<file path="src/rtl/int_ctrl.sv">
// int_ctrl: fixed-priority interrupt controller and scheduler in front of CP0 HWInt.
// Optional REQ-state timeout is built in when INT_CTRL_TIMEOUT_EN is defined.
module int_ctrl #(
    parameter int unsigned N_SRC   = 6,
    parameter int unsigned TIMEOUT = 255
) (
    input  logic             clk,
    input  logic             reset,
    input  logic [N_SRC-1:0] src_in,
    input  logic             reg_we,
    input  logic [1:0]       reg_addr,
    input  logic [31:0]      reg_wdata,
    output logic [31:0]      reg_rdata,
    output logic [N_SRC-1:0] hwint_out,
    input  logic             cp0_ack,
    input  logic             eret,
    output logic             busy
);

    typedef enum logic [1:0] {
        StIdle    = 2'd0,
        StReq     = 2'd1,
        StService = 2'd2
    } state_e;

    localparam logic [N_SRC-1:0] OneHot = N_SRC'(1);

    state_e           state_q;
    logic [2:0]       grant_q;
    logic [2:0]       win;
    logic [N_SRC-1:0] mode_q;
    logic [N_SRC-1:0] mask_q;
    logic [N_SRC-1:0] pend_q;
    logic [N_SRC-1:0] pend_d;
    logic [N_SRC-1:0] src_prev_q;
    logic [N_SRC-1:0] elig;
    logic [N_SRC-1:0] grant_oh;
    logic [N_SRC-1:0] w1c;
    logic [N_SRC-1:0] auto_clr;
    logic [N_SRC-1:0] edge_set;
    logic             timeout;
    logic             take;
    logic             err;
    logic             unused_cfg;

`ifdef INT_CTRL_TIMEOUT_EN
    localparam int unsigned CntW = (TIMEOUT > 255) ? $clog2(TIMEOUT + 1) : 8;
    logic [CntW-1:0] cnt_q;
    logic            err_q;

    assign timeout = (state_q == StReq) && !cp0_ack && (cnt_q == CntW'(TIMEOUT - 1));
    assign err     = err_q;
`else
    assign timeout = 1'b0;
    assign err     = 1'b0;
`endif

    assign unused_cfg = ^{reg_wdata, 32'(TIMEOUT)};

    always_comb begin
        elig     = pend_q & mask_q;
        grant_oh = OneHot << grant_q;
        win      = 3'd0;
        for (int i = N_SRC - 1; i >= 0; i--) begin
            if (elig[i]) win = 3'(i);
        end
        w1c      = (reg_we && reg_addr == 2'd2) ? reg_wdata[N_SRC-1:0] : '0;
        take     = (state_q == StReq) && (cp0_ack || timeout);
        auto_clr = take ? (grant_oh & mode_q) : '0;
        edge_set = mode_q & src_in & ~src_prev_q;
        // Edge sources: a new edge beats any same-cycle clear. Level sources follow the line.
        pend_d   = (mode_q & (edge_set | (pend_q & ~(w1c | auto_clr)))) | (~mode_q & src_in);
    end

    always_comb begin
        reg_rdata = '0;
        case (reg_addr)
            2'd0:    reg_rdata = 32'(mode_q);
            2'd1:    reg_rdata = 32'(mask_q);
            2'd2:    reg_rdata = 32'(pend_q);
            default: reg_rdata = {23'd0, err, busy, state_q, 2'b00, grant_q};
        endcase
    end

    always_ff @(posedge clk) begin
        if (reset) begin
            state_q    <= StIdle;
            grant_q    <= 3'd0;
            mode_q     <= '0;
            mask_q     <= '0;
            pend_q     <= '0;
            src_prev_q <= '0;
            hwint_out  <= '0;
            busy       <= 1'b0;
`ifdef INT_CTRL_TIMEOUT_EN
            cnt_q      <= '0;
            err_q      <= 1'b0;
`endif
        end else begin
            if (reg_we && reg_addr == 2'd0) mode_q <= reg_wdata[N_SRC-1:0];
            if (reg_we && reg_addr == 2'd1) mask_q <= reg_wdata[N_SRC-1:0];
            pend_q     <= pend_d;
            src_prev_q <= src_in;
`ifdef INT_CTRL_TIMEOUT_EN
            if (reg_we && reg_addr == 2'd3 && reg_wdata[8]) err_q <= 1'b0;
`endif
            case (state_q)
                StIdle: begin
                    if (|elig) begin
                        state_q   <= StReq;
                        grant_q   <= win;
                        hwint_out <= OneHot << win;
                        busy      <= 1'b1;
`ifdef INT_CTRL_TIMEOUT_EN
                        cnt_q     <= '0;
`endif
                    end
                end
                StReq: begin
                    if (cp0_ack) begin
                        state_q   <= StService;
                        hwint_out <= '0;
                    end else if (timeout) begin
                        state_q   <= StIdle;
                        hwint_out <= '0;
                        busy      <= 1'b0;
`ifdef INT_CTRL_TIMEOUT_EN
                        err_q     <= 1'b1;
`endif
                    end else if (!(|(elig & grant_oh))) begin
                        state_q   <= StIdle;
                        hwint_out <= '0;
                        busy      <= 1'b0;
                    end
`ifdef INT_CTRL_TIMEOUT_EN
                    else begin
                        cnt_q <= cnt_q + 1'b1;
                    end
`endif
                end
                StService: begin
                    if (eret) begin
                        state_q <= StIdle;
                        busy    <= 1'b0;
                    end
                end
                default: begin
                    state_q   <= StIdle;
                    hwint_out <= '0;
                    busy      <= 1'b0;
                end
            endcase
        end
    end

endmodule

</file>
<file path="config.mk">
export PLATFORM = asap7
export DESIGN_NAME = int_ctrl
export DESIGN_NICKNAME = d
export VERILOG_FILES = /design/src/rtl/int_ctrl.sv
export SDC_FILE = /design/constraint.sdc
export NUM_CORES = 1
export LEC_CHECK = 0
export BUFFER_PORTS_ARGS = -buffer_cell BUFx4_ASAP7_75t_R
export CORE_MARGIN = 1.2
export CORE_UTILIZATION = 46
export CORNER = BC
export CTS_CLUSTER_SIZE = 10
export DETAILED_ROUTE_END_ITERATION = 8
export PLACE_DENSITY = 0.79
export SKIP_LAST_GASP = 1
export SLEW_MARGIN = 30
export SYNTH_ARGS = -nofsm -noshare
export SYNTH_HDL_FRONTEND = slang
export SYNTH_SLANG_ARGS = --single-unit
</file>
<file path="constraint.sdc">
# times in ps, capacitances in fF
create_clock -name clk -period 160 [get_ports clk]
set_input_delay 16 -clock clk [delete_from_list [all_inputs] [get_ports clk]]
set_output_delay 16 -clock clk [all_outputs]
set_load 1 [all_outputs]
</file>
# [After elaboration in Yosys (flattened, before gate mapping)]
# Cells that the tools add are included.
[word_totals] ff_bits=36 input_bits=45 output_inout_bits=39 elab_cells=69
[classes] n_eq_ne=9 shifts=2 mux=23 n_bitwise=15 reduce_logical=12
[op_table] operator="6-bit AND" n=8
[op_table] operator="6-bit two-way mux" n=5
[op_table] operator="8-bit case mux with 3 select lines" n=1
[op_table] operator="3-bit two-way mux" n=6
[op_table] operator="6-bit NOT" n=3
[op_table] operator="6-bit bitwise OR" n=3
[op_table] operator="6-bit case mux with 3 select lines" n=1
[op_table] operator="6-bit OR reduction" n=2
[op_table] operator="1-bit by 3-bit left shift with 6-bit output (first input constant)" n=2
[op_table] operator="2-bit two-way mux" n=4
[op_table] operator="2-bit inequality test (second input constant)" n=4
[op_table] operator="2-bit case mux with 3 select lines" n=1
[op_table] operator="3-bit AND reduction" n=2
[op_table] operator="2-bit by 1-bit == test with 1-bit output (second input constant)" n=2
[op_table] operator="2-bit == test (second input constant)" n=2
[op_table] operator="1-bit logical AND" n=4
[op_table] operator="2-bit zero test" n=2
[op_table] operator="1-bit two-way mux" n=4
[op_table] operator="4-bit AND reduction" n=1
[op_table] operator="3-bit inequality test (second input constant)" n=1
[op_table] operator="1-bit case mux with 3 select lines" n=1
[op_table] operator="2-bit AND reduction" n=1
[op_table] operator="1-bit NOT" n=1

# [Longest topological paths before layout]
# Gate-level depths: netlist of run 1.
[depth] ltp_word=10 depth_mapped=6 depth_no_buf=5

# [Worst setup path after synthesis of run 1]
# No wires, ideal clock.
[synth_timing] path_type="flip-flop to flip-flop" start="register mask_q[2]" end="register hwint_out[2]" setup_time_ps=15.4 t_arrival_ps=156.6 slack_ps=-12.0 path_stages_with_launch=6 path_cell_list="DFFHQNx1 OA22x2 AO31x2 AND2x4 OA31x2 AO32x1"
[synth_between] elab_chain_cells=7 elab_cells_between_ends=13 cone_classes="eq/ne: 2; shift: 1; mux: 5; bitwise: 2; reduce/logical: 3"
[synth_rtl] item="from (decl)" line="32" source="logic [N_SRC-1:0] mask_q;"
[synth_rtl] item="from (signal assigned)" line="101" source="if (reg_we && reg_addr == 2'd1) mask_q <= reg_wdata[N_SRC-1:0];"
[synth_rtl] item="6-bit AND (*)" line="61" source="elig = pend_q & mask_q;"
[synth_rtl] item="3-bit two-way mux (3 in a row)" line="65" source="if (elig[i]) win = 3'(i);"
[synth_rtl] item="1-bit by 3-bit left shift with 6-bit output" line="112" source="hwint_out <= OneHot << win;"
[synth_rtl] item="6-bit two-way mux" line="109" source="if (|elig) begin"
[synth_rtl] item="6-bit case mux with 3 select lines" line="107" source="case (state_q)"
[synth_rtl] item="to (signal assigned)" line="112"
[synth_rtl] item="to (decl)" line="14" source="output logic [N_SRC-1:0] hwint_out,"
# Mark *: on every way between the ends. The rest lies on a longest branch, timed or not. The select of a mux whose other input is x is not followed.
# A chain may end at the register's enable or synchronous reset.

# [Worst setup path in the final report of run 1]
[layout_timing] start="register grant_q[2]" end="register hwint_out[5]"
[layout_between] elab_chain_cells=5
[layout_rtl] item="from (decl)" line="29" source="logic [2:0] grant_q;"
[layout_rtl] item="from (signal assigned)" line="111" source="grant_q <= win;"
[layout_rtl] item="1-bit by 3-bit left shift with 6-bit output" line="62" source="grant_oh = OneHot << grant_q;"
[layout_rtl] item="6-bit AND" line="130" source="end else if (!(|(elig & grant_oh))) begin"
[layout_rtl] item="6-bit OR reduction" line="130"
[layout_rtl] item="3-bit inequality test (no source line)"
[layout_rtl] item="3-bit AND reduction (no source line)"
# No other way between the ends.

==> results of run 1 <==
cell type report:
| class | count | area, µm² | area share [%] |
|---|---|---|---|
| Timing Repair Buffer | 99 | 9.55 | 23.6 |
| Sequential cell | 36 | 10.5 | 25.9 |
| Multi-Input combinational cell | 152 | 16.1 | 39.7 |
| Inverter | 22 | 1.02 | 2.52 |
| Tap cell | 58 | 1.69 | 4.18 |
| Tie cell | 24 | 1.05 | 2.59 |
| Clock buffer | 7 | 0.598 | 1.48 |
state kept, by name, indices dropped and copies added (netlist names):
register,flops
hwint_out,6
mask_q,6
mode_q,6
pend_q,6
src_prev_q,6
grant_q,3
state_q,2
busy,1
worst reg2reg max path, stage by stage, from the launching register on:
cell and delay [ps]:
DFFHQNx1 44, BUFx3 19, OR3x4 33, OAI21x1 7, AO211x2 24, OA31x2 27
AO32x1 20
synth_stat cells, drive strengths merged:
cell type  number  share of area (%)
BUF            37                9.2
DFFHQN         36                 35
INV            22                3.2
AO21           20                5.8
OA211          20                7.7
NAND2          19                5.7
AND2           15                4.5
NOR2           13                3.8
OR3            10                3.0
AO32            7                2.7
OA21            7                2.4
OR2             6                1.8
AND3            5                1.4
AOI21           5                1.9
OR4             4                1.4
AND4            3                1.0
AOI221          3                2.0
OA22            3                1.4
OAI21           3                1.2
AND5            2               0.77
OAI22           2               0.96
AO211           1               0.77
AO31            1               0.77
AOI22           1               0.48
NAND3           1               0.53
OA31            1               0.72
TIELO           1               0.14
routing by layer:
metal | global-route usage [%] | up-vias
M1 | - | 1001
M2 | 14.5 | 1305
M3 | 15.8 | 155
M4 | 3.25 | 38
M5 | 2.20 | 0
M6 | 0 | 0
M7 | 0 | -
through the flow:
step / util (%) / hold slack, ps / power, mW / cells
floorplan: - / 19.5 / 0.512 / 271
global placement: 59.2 / 37.3 / 0.567 / 365
detailed placement: 59.2 / 37.6 / 0.568 / 365
CTS: 62.9 / 0.367 / 0.755 / 392
global route: 64.2 / 0.0229 / 0.786 / 398
finish: 64.2 / 1.46 / 0.765 / 398
cell families after synthesis:
group / after synthesis / synth area share (%)
buffers and inverters: 59 / 12.3
flip-flops: 36 / 34.7
other: 1 / 0.145
AO/OA/AOI/OAI: 74 / 28.8
AND/OR/NAND/NOR: 78 / 24.0
report_power, final:
| part | total (mW) | internal [mW] | switching, mW |
|---|---|---|---|
| sequential | 0.371 | 0.359 | 0.0125 |
| clock | 0.183 | 0.0722 | 0.110 |
| combinational | 0.211 | 0.121 | 0.0900 |
repair_timing:
action / in CTS / in global routing
endpoints found under the hold margin: 8 / 1
resized for setup: 7 / 7
pin swaps: 3 / 7
setup buffers: 13 / 5
hold buffers: 8 / 1
endpoints found under the setup margin: 13 / 22
worst min-delay path by stage:
| stage | depth (start not counted) | start | end | slack [ps] |
|---|---|---|---|---|
| floorplan | 1 | src_in[4] | src_prev_q[4]$_SDFF_PP0_ | 19 |
| global placement | 2 | src_in[4] | src_prev_q[4]$_SDFF_PP0_ | 37 |
| detailed placement | 2 | src_in[4] | src_prev_q[4]$_SDFF_PP0_ | 38 |
| CTS | 3 | reg_wdata[2] | pend_q[2]$_SDFF_PP0_ | 0.4 |
| global route | 3 | reg_wdata[2] | pend_q[2]$_SDFF_PP0_ | 0.02 |
| finish | 3 | reg_wdata[2] | pend_q[2]$_SDFF_PP0_ | 1 |
==> run_results.csv, run 1 <==
group,metric,value,unit
critical_path,endpoint,"hwint_out[5]$_SDFFE_PP0P_",
floorplanning,die-area,110,µm²
floorplanning,start_util,48.0,%
timing,setup_slack,-21.3,ps
cells_and_area,nFillCells,346,
timing,slew_viol_final,0,
timing,final-hold-violation-count,0,
timing,setup_violations,14,
logic_synthesis,synth_area,30.3,µm²
placement,place_congestion,0.526,
detailed_routing,drc_errors,0,
logic_synthesis,yosysWarnings,1,
critical_path,cp_slowest_cell,"DFFHQNx1",
timing,rsz0062_at_grt,"yes",
floorplanning,die_h,10.5,µm
critical_path,startpoint_type,"flip-flop",
cells_and_area,drive_gt1_share,49.7,%
pwr,ir_drop,4.07,mV
timing,min_period_over_period,113,%
critical_path,cp_max_fo,6,
detailed_routing,drtPass1Iterations,4,
timing,setup_tns,-214,ps
run_status,status,"finished, violations left",
clock_tree,max-clock-path-buffers,2,
logic_synthesis,synth-seq-cells,36,
detailed_routing,finalWirelength,666,µm
detailed_routing,wl_per_cell,1.67,µm
cells_and_area,area_delta_synth_final,33.7,%
logic_synthesis,synth_cell_types,34,
detailed_routing,first_iter_violations,41,
placement,io_buffers,33,
detailed_routing,wl_m2,229,µm
detailed_routing,routed_via_density,6.28,
clock_tree,cts-buffers-inserted,5,
clock_tree,cts.sinks,36,
cells_and_area,layout_common_cells,"BUFx3 (49), DFFHQNx1 (36), BUFx4 (28), TIELOx1 (24)",
critical_path,cp-startpoint,"grant_q[2]$_SDFFE_PP0P_",
critical_path,cp_top_family,"compound AO/OA/AOI/OAI gates",
critical_path,path_cells,"BUFx3 > OR3x4 > OAI21x1 > AO211x2 > OA31x2 > AO32x1",
detailed_routing,vias,2499,
logic_synthesis,ys_seq_area_share,34.7,%
critical_path,path_buf_inv,1,
timing,maxSlewHeadroom,81.9,%
global_routing,grtUsageTotal,7.39,%
run,max_cap_viol_count,0,
critical_path,path_depth,6,
timing,fmax,5520,MHz
cells_and_area,fin_nets,385,
global_routing,grt_pass1_wl,1050,µm
timing,clock_skew,2.69,ps
clock_tree,htree_levels,2,
cells_and_area,final_common_cell,"BUFx3",
hold_path,hold_class,"primary input to flip-flop",
timing,worstMarginPinSlew,58.0,ps
floorplanning,rows,29,
cells_and_area,antenna_cells,0,
placement,place_area,37.3,µm²
floorplanning,die_width,10.5,µm
critical_path,r2r_slack,-21,ps
global_routing,grt_max_degree,25,
detailed_routing,drtAntennaViolNets,0,
timing,fin_crit,181,ps
detailed_routing,wl_m4,70,µm
cells_and_area,fin_area,40.5,µm²
pwr,leakage,28.9,nW
critical_path,critPathCaptureType,"flip-flop",
detailed_routing,highest_layer,"M5",
clock_tree,worstSkewPairLatency,38,ps
critical_path,r2r_cells,6,
critical_path,cp_data_required_time,190,ps
logic_synthesis,syn_inst,248,
critical_path,slowest_delay,44,ps
global_routing,grt_pass1_vias,2302,
detailed_routing,wl_m3,342,µm
clock_tree,path_clk_slew,24,ps
logic_synthesis,syn-mean-instance-area,0.122,µm²
floorplanning,io_pins,84,
global_routing,gr-total-overflow,0,
run_status,violations,"setup timing",
clock_tree,cts_tree,"built",
floorplanning,core_area,63.0,µm²
placement,place_ws,-11.4,ps
critical_path,arrival,211,ps
critical_path,reg2reg_from,"grant_q[2]$_SDFFE_PP0P_",
pwr,pwr_density_cell,18900,mW/mm²
placement,dp.final_hpwl,499,µm
clock_tree,cts_root_buffer,"BUFx2",
critical_path,criticalPathCategory,"flip-flop to flip-flop",
critical_path,r2r_end,"hwint_out[5]$_SDFFE_PP0P_",
Note: power is estimated with default switching activity, not from simulation.
==> inputs of run 2 (changes only) <==
--- a/config.mk
+++ b/config.mk
@@ -5,7 +5,7 @@
 export SDC_FILE = /design/constraint.sdc
 export NUM_CORES = 1
 export LEC_CHECK = 0
-export BUFFER_PORTS_ARGS = -buffer_cell BUFx4_ASAP7_75t_R
+export BUFFER_PORTS_ARGS = -buffer_cell BUFx2_ASAP7_75t_R
 export CORE_MARGIN = 1.2
 export CORE_UTILIZATION = 46
 export CORNER = BC
==> run_results.csv, run 2 (same netlist as run 1, synthesis figures left out) <==
group,metric,value,unit
global_routing,grt_use_m3,15.7,%
critical_path,criticalPathCategory,"flip-flop to flip-flop",
global_routing,grt_use_m2,14.5,%
clock_tree,htree_levels,2,
pwr,power,754,µW
detailed_routing,drc_errors,0,
clock_tree,cts-buffers-inserted,5,
detailed_routing,vias,2531,
detailed_routing,drtPass1Iterations,2,
floorplanning,start_util,48.0,%
run,max_cap_viol_count,0,
floorplanning,core_area,63.0,µm²
timing,rsz0062_at_grt,"yes",
critical_path,startpoint_type,"flip-flop",
floorplanning,die-area,110,µm²
cells_and_area,drive_gt1_share,50.6,%
critical_path,arrival,212,ps
timing,setup_slack,-21.1,ps
timing,min_period_over_period,113,%
run_status,violations,"setup timing",
cells_and_area,fin_nets,391,
clock_tree,path_clk_slew,25,ps
floorplanning,io_pins,84,
clock_tree,worstSkewPairLatency,39,ps
timing,clock_skew,3.21,ps
pwr,internal-power,539,µW
placement,place_ws,-9.94,ps
critical_path,critPathCaptureType,"flip-flop",
cells_and_area,layout_common_cells,"BUFx3 (55), BUFx2 (52), DFFHQNx1 (35), TIELOx1 (24)",
timing,final-hold-violation-count,0,
placement,place_congestion,0.508,
clock_tree,cts_tree,"built",
placement,place_inst,364,
critical_path,slowest_delay,45,ps
global_routing,grt_pass1_wl,1060,µm
timing,setup_tns,-219,ps
cells_and_area,final_cells,404,
pwr,combinationalPowerShare,25.9,%
cells_and_area,nFillCells,311,
pwr,pwr_density_cell,19100,mW/mm²
global_routing,grt_pass1_vias,2407,
floorplanning,die_h,10.5,µm
clock_tree,max-clock-path-buffers,2,
hold_path,hold_class,"primary input to flip-flop",
pwr,switching_share,28.4,%
detailed_routing,first_iter_violations,41,
timing,slew_viol_final,0,
timing,worstMarginPinSlew,88.4,ps
pwr,pwr-share-seq,49.5,%
pwr,ir_drop,4.99,mV
clock_tree,cts_root_buffer,"BUFx2",
critical_path,cp_data_required_time,191,ps
floorplanning,rows,29,
detailed_routing,finalWirelength,667,µm
pwr,p_clk_share,24.7,%
detailed_routing,wl_per_cell,1.65,µm
global_routing,grtUsageTotal,7.42,%
critical_path,cp_slowest_cell,"DFFHQNx1",
global_routing,use_m4,3.00,%
floorplanning,die_width,10.5,µm
timing,whs,1.67,ps
cells_and_area,final_common_cell,"BUFx3",
global_routing,grt.busiest_layer,"M3",
critical_path,cp_max_fo,6,
pwr,leakage,27.0,nW
placement,dp.final_hpwl,502,µm
global_routing,grt_max_degree,18,
cells_and_area,area_delta_synth_final,30.7,%
timing,fmax,5520,MHz
timing,fin_crit,181,ps
global_routing,gr-total-overflow,0,
cells_and_area,antenna_cells,0,
detailed_routing,routed_via_density,6.26,
detailed_routing,drtAntennaViolNets,0,
run_status,status,"finished, violations left",
timing,setup_violations,14,
critical_path,path_cells,"BUFx3 > OR3x4 > OAI21x1 > AO211x2 > OA31x2 > AO32x1",
clock_tree,cts.sinks,36,
placement,io_buffers,33,
pwr,switchingPower,214,µW
timing,maxSlewHeadroom,72.4,%
-- run 2: power groups by stage --
stage | clock, mW | combinational [mW] | sequential [mW]
floorplan | 0 | 0.123 | 0.389
global placement | 0 | 0.165 | 0.389
detailed placement | 0 | 0.167 | 0.389
CTS | 0.186 | 0.188 | 0.373
global route | 0.196 | 0.204 | 0.374
finish | 0.186 | 0.195 | 0.373
-- run 2: path summary, 6_finish.rpt --
kind	startpoint	end	slack, ps	cells after the start
worst min-delay path	reset	state_q[1]$_SDFFE_PP0P_	2	3
worst min register to register	hwint_out[5]$_SDFFE_PP0P_	hwint_out[5]$_SDFFE_PP0P_	46	2
worst max-delay path	grant_q[2]$_SDFFE_PP0P_	hwint_out[4]$_SDFFE_PP0P_	-21	6
worst max register to register	grant_q[2]$_SDFFE_PP0P_	hwint_out[4]$_SDFFE_PP0P_	-21	6
-- run 2: timing repair --
item / in CTS / in global routing
endpoints found under the hold margin: 22 / 2
resized for setup: 7 / 4
pin swaps: 3 / 2
hold buffers: 17 / 2
setup endpoints to repair: 13 / 17
setup buffers: 9 / 5
-- run 2: cell type report --
class                   instances  area (µm²)  share of cell area (%)
clock buffers                   7       0.598                    1.51
repair buffers                105        8.68                    21.9
well taps                      58        1.69                    4.28
flip-flops and latches         36        10.5                    26.6
multi-input cells             152        16.0                    40.4
inverters                      22        1.02                    2.58
tie cells                      24        1.05                    2.65
-- run 2: layer usage --
| layer | vias to the layer above | routed length, µm |
|---|---|---|
| M6 | 0 | 0 |
| M1 | 1013 | - |
| M7 | - | 0 |
| M2 | 1325 | 234 |
| M3 | 155 | 329 |
| M4 | 38 | 70 |
| M5 | 0 | 33 |
-- run 2: critical path, delay by kind of cell (launching register included) --
family	cells	cell delay (ps)
buffers and inverters	1	19
flip-flops	1	45
AO/OA/AOI/OAI	4	75
AND/OR/NAND/NOR	1	33
-- run 2: through the flow --
stage                     utilization (%)  instance area (µm²)
final                                62.8                 39.5
after global routing                 62.8                 39.5
after detailed placement             57.4                 36.1
after CTS                            61.7                 38.9
after global placement               57.4                 36.1
after floorplan                         -                 31.3
==> inputs of run 3 (changes only) <==
--- a/config.mk
+++ b/config.mk
@@ -11,7 +11,7 @@
 export CORNER = BC
 export CTS_CLUSTER_SIZE = 10
 export DETAILED_ROUTE_END_ITERATION = 8
-export PLACE_DENSITY = 0.79
+export PLACE_DENSITY_LB_ADDON = 0.1
 export SKIP_LAST_GASP = 1
 export SLEW_MARGIN = 30
 export SYNTH_ARGS = -nofsm -noshare
==> run_results.csv, run 3 (same netlist as run 1, synthesis figures left out) <==
group,metric,value,unit
detailed_routing,vias,2530,
detailed_routing,drc_errors,0,
clock_tree,cts.sinks,36,
timing,fmax,5460,MHz
cells_and_area,drive_gt1_share,52.0,%
clock_tree,cts_tree,"built",
detailed_routing,wl_per_cell,1.62,µm
clock_tree,htree_levels,2,
global_routing,grt_max_degree,23,
floorplanning,rows,29,
timing,fin_crit,183,ps
clock_tree,cts_root_buffer,"BUFx2",
detailed_routing,first_iter_violations,52,
timing,whs,4.73,ps
clock_tree,cts-buffers-inserted,5,
run_status,violations,"setup timing",
floorplanning,start_util,48.0,%
detailed_routing,routed_via_density,6.17,
critical_path,critPathCaptureType,"flip-flop",
pwr,ir_drop,4.11,mV
timing,setup_slack,-23.1,ps
critical_path,endpoint,"hwint_out[4]$_SDFFE_PP0P_",
global_routing,gr-total-overflow,0,
critical_path,cp_data_required_time,190,ps
timing,clock_skew,3.26,ps
critical_path,arrival,213,ps
timing,slew_viol_final,0,
floorplanning,core_area,63.0,µm²
global_routing,grtUsageTotal,7.49,%
critical_path,cp_max_fo,6,
critical_path,r2r_end,"hwint_out[4]$_SDFFE_PP0P_",
hold_path,hold_class,"primary input to flip-flop",
timing,setup_tns,-255,ps
cells_and_area,multi_input_area,16.3,µm²
floorplanning,die-area,110,µm²
pwr,pwr_density_cell,18800,mW/mm²
placement,place_area,36.5,µm²
detailed_routing,drtAntennaViolNets,0,
cells_and_area,area_delta_synth_final,33.9,%
clock_tree,max-clock-path-buffers,2,
clock_tree,path_clk_slew,25,ps
detailed_routing,drtPass1Iterations,3,
timing,final-hold-violation-count,0,
cells_and_area,nFillCells,386,
cells_and_area,final_common_cell,"BUFx3",
placement,place_congestion,0.556,
cells_and_area,layout_common_cells,"BUFx3 (59), BUFx2 (52), DFFHQNx1 (35), TIELOx1 (24)",
floorplanning,io_pins,84,
critical_path,r2r_slack,-23,ps
cells_and_area,seq_area,10.5,µm²
placement,io_buffers,33,
timing,setup_violations,17,
pwr,leakage,28.6,nW
run,max_cap_viol_count,0,
cells_and_area,fin_area,40.5,µm²
placement,dp.final_hpwl,511,µm
global_routing,grt_pass1_vias,2420,
timing,rsz0062_at_grt,"yes",
run_status,status,"finished, violations left",
critical_path,criticalPathCategory,"flip-flop to flip-flop",
detailed_routing,finalWirelength,666,µm
timing,min_period_over_period,114,%
clock_tree,worstSkewPairLatency,38,ps
global_routing,grt_pass1_wl,1070,µm
cells_and_area,fin_nets,396,
critical_path,startpoint_type,"flip-flop",
critical_path,reg2reg_from,"grant_q[2]$_SDFFE_PP0P_",
timing,maxSlewHeadroom,75.7,%
pwr,power,763,µW
placement,place_inst,367,
cells_and_area,final_cells,410,
critical_path,cp-startpoint,"grant_q[2]$_SDFFE_PP0P_",
critical_path,r2r_cells,6,
cells_and_area,antenna_cells,0,
floorplanning,die_h,10.5,µm
floorplanning,die_width,10.5,µm
timing,worstMarginPinSlew,77.9,ps
==> run 3: power breakdown <==
group	total, mW	switching (mW)	leakage, nW	internal, mW
Sequential	0.373	0.0141	5.89	0.359
Clock	0.185	0.112	0.391	0.0730
Combinational	0.204	0.0894	22.4	0.115
Total	0.763	0.216	28.6	0.547
==> run 3: how the worst min path moves through the flow <==
stage	start	to	slack (ps)	cells after the start
floorplan	src_in[4]	src_prev_q[4]$_SDFF_PP0_	19	1
global placement	src_in[4]	src_prev_q[4]$_SDFF_PP0_	32	2
detailed placement	src_in[3]	src_prev_q[3]$_SDFF_PP0_	32	2
CTS	src_in[3]	src_prev_q[3]$_SDFF_PP0_	0.01	3
global route	reset	state_q[1]$_SDFFE_PP0P_	5	3
finish	reset	state_q[1]$_SDFFE_PP0P_	5	3
==> run 3: critical path: stages, from the launching register on <==
cell	delay, ps
DFFHQNx1	46
BUFx3	19
OR3x4	33
OAI21x1	7
AO211x2	24
OA31x2	26
AO32x1	19
==> run 3: stage by stage <==
| stage | util [%] | setup slack [ps] |
|---|---|---|
| floorplan | - | -11.9 |
| global placement | 58.0 | -11.3 |
| detailed placement | 58.0 | -11.1 |
| CTS | 62.7 | -20.7 |
| global route | 64.3 | -27.1 |
| finish | 64.3 | -23.1 |
==> run 3: cell type report <==
type | count | share of cell area (%)
Inverter | 22 | 2.55
Timing Repair Buffer | 110 | 23.0
Tap cell | 58 | 4.17
Sequential cell | 36 | 25.9
Tie cell | 24 | 2.59
Clock buffer | 8 | 1.55
Multi-Input combinational cell | 152 | 40.2
==> run 3: repair_timing <==
action,CTS,global route
hold endpoints to repair,21,4
hold buffers,14,4
setup buffers,14,4
cloned,0,0
setup endpoints to repair,20,22
resized for setup,12,6
pin swaps,1,10
==> run 3: layer usage <==
| metal | track usage [%] | wire length, µm | vias to the layer above |
|---|---|---|---|
| M1 | - | - | 1024 |
| M2 | 15.2 | 249 | 1323 |
| M3 | 15.3 | 322 | 141 |
| M4 | 3.07 | 59 | 42 |
| M5 | 2.84 | 34 | 0 |
| M6 | 0 | 0 | 0 |
| M7 | 0 | 0 | - |
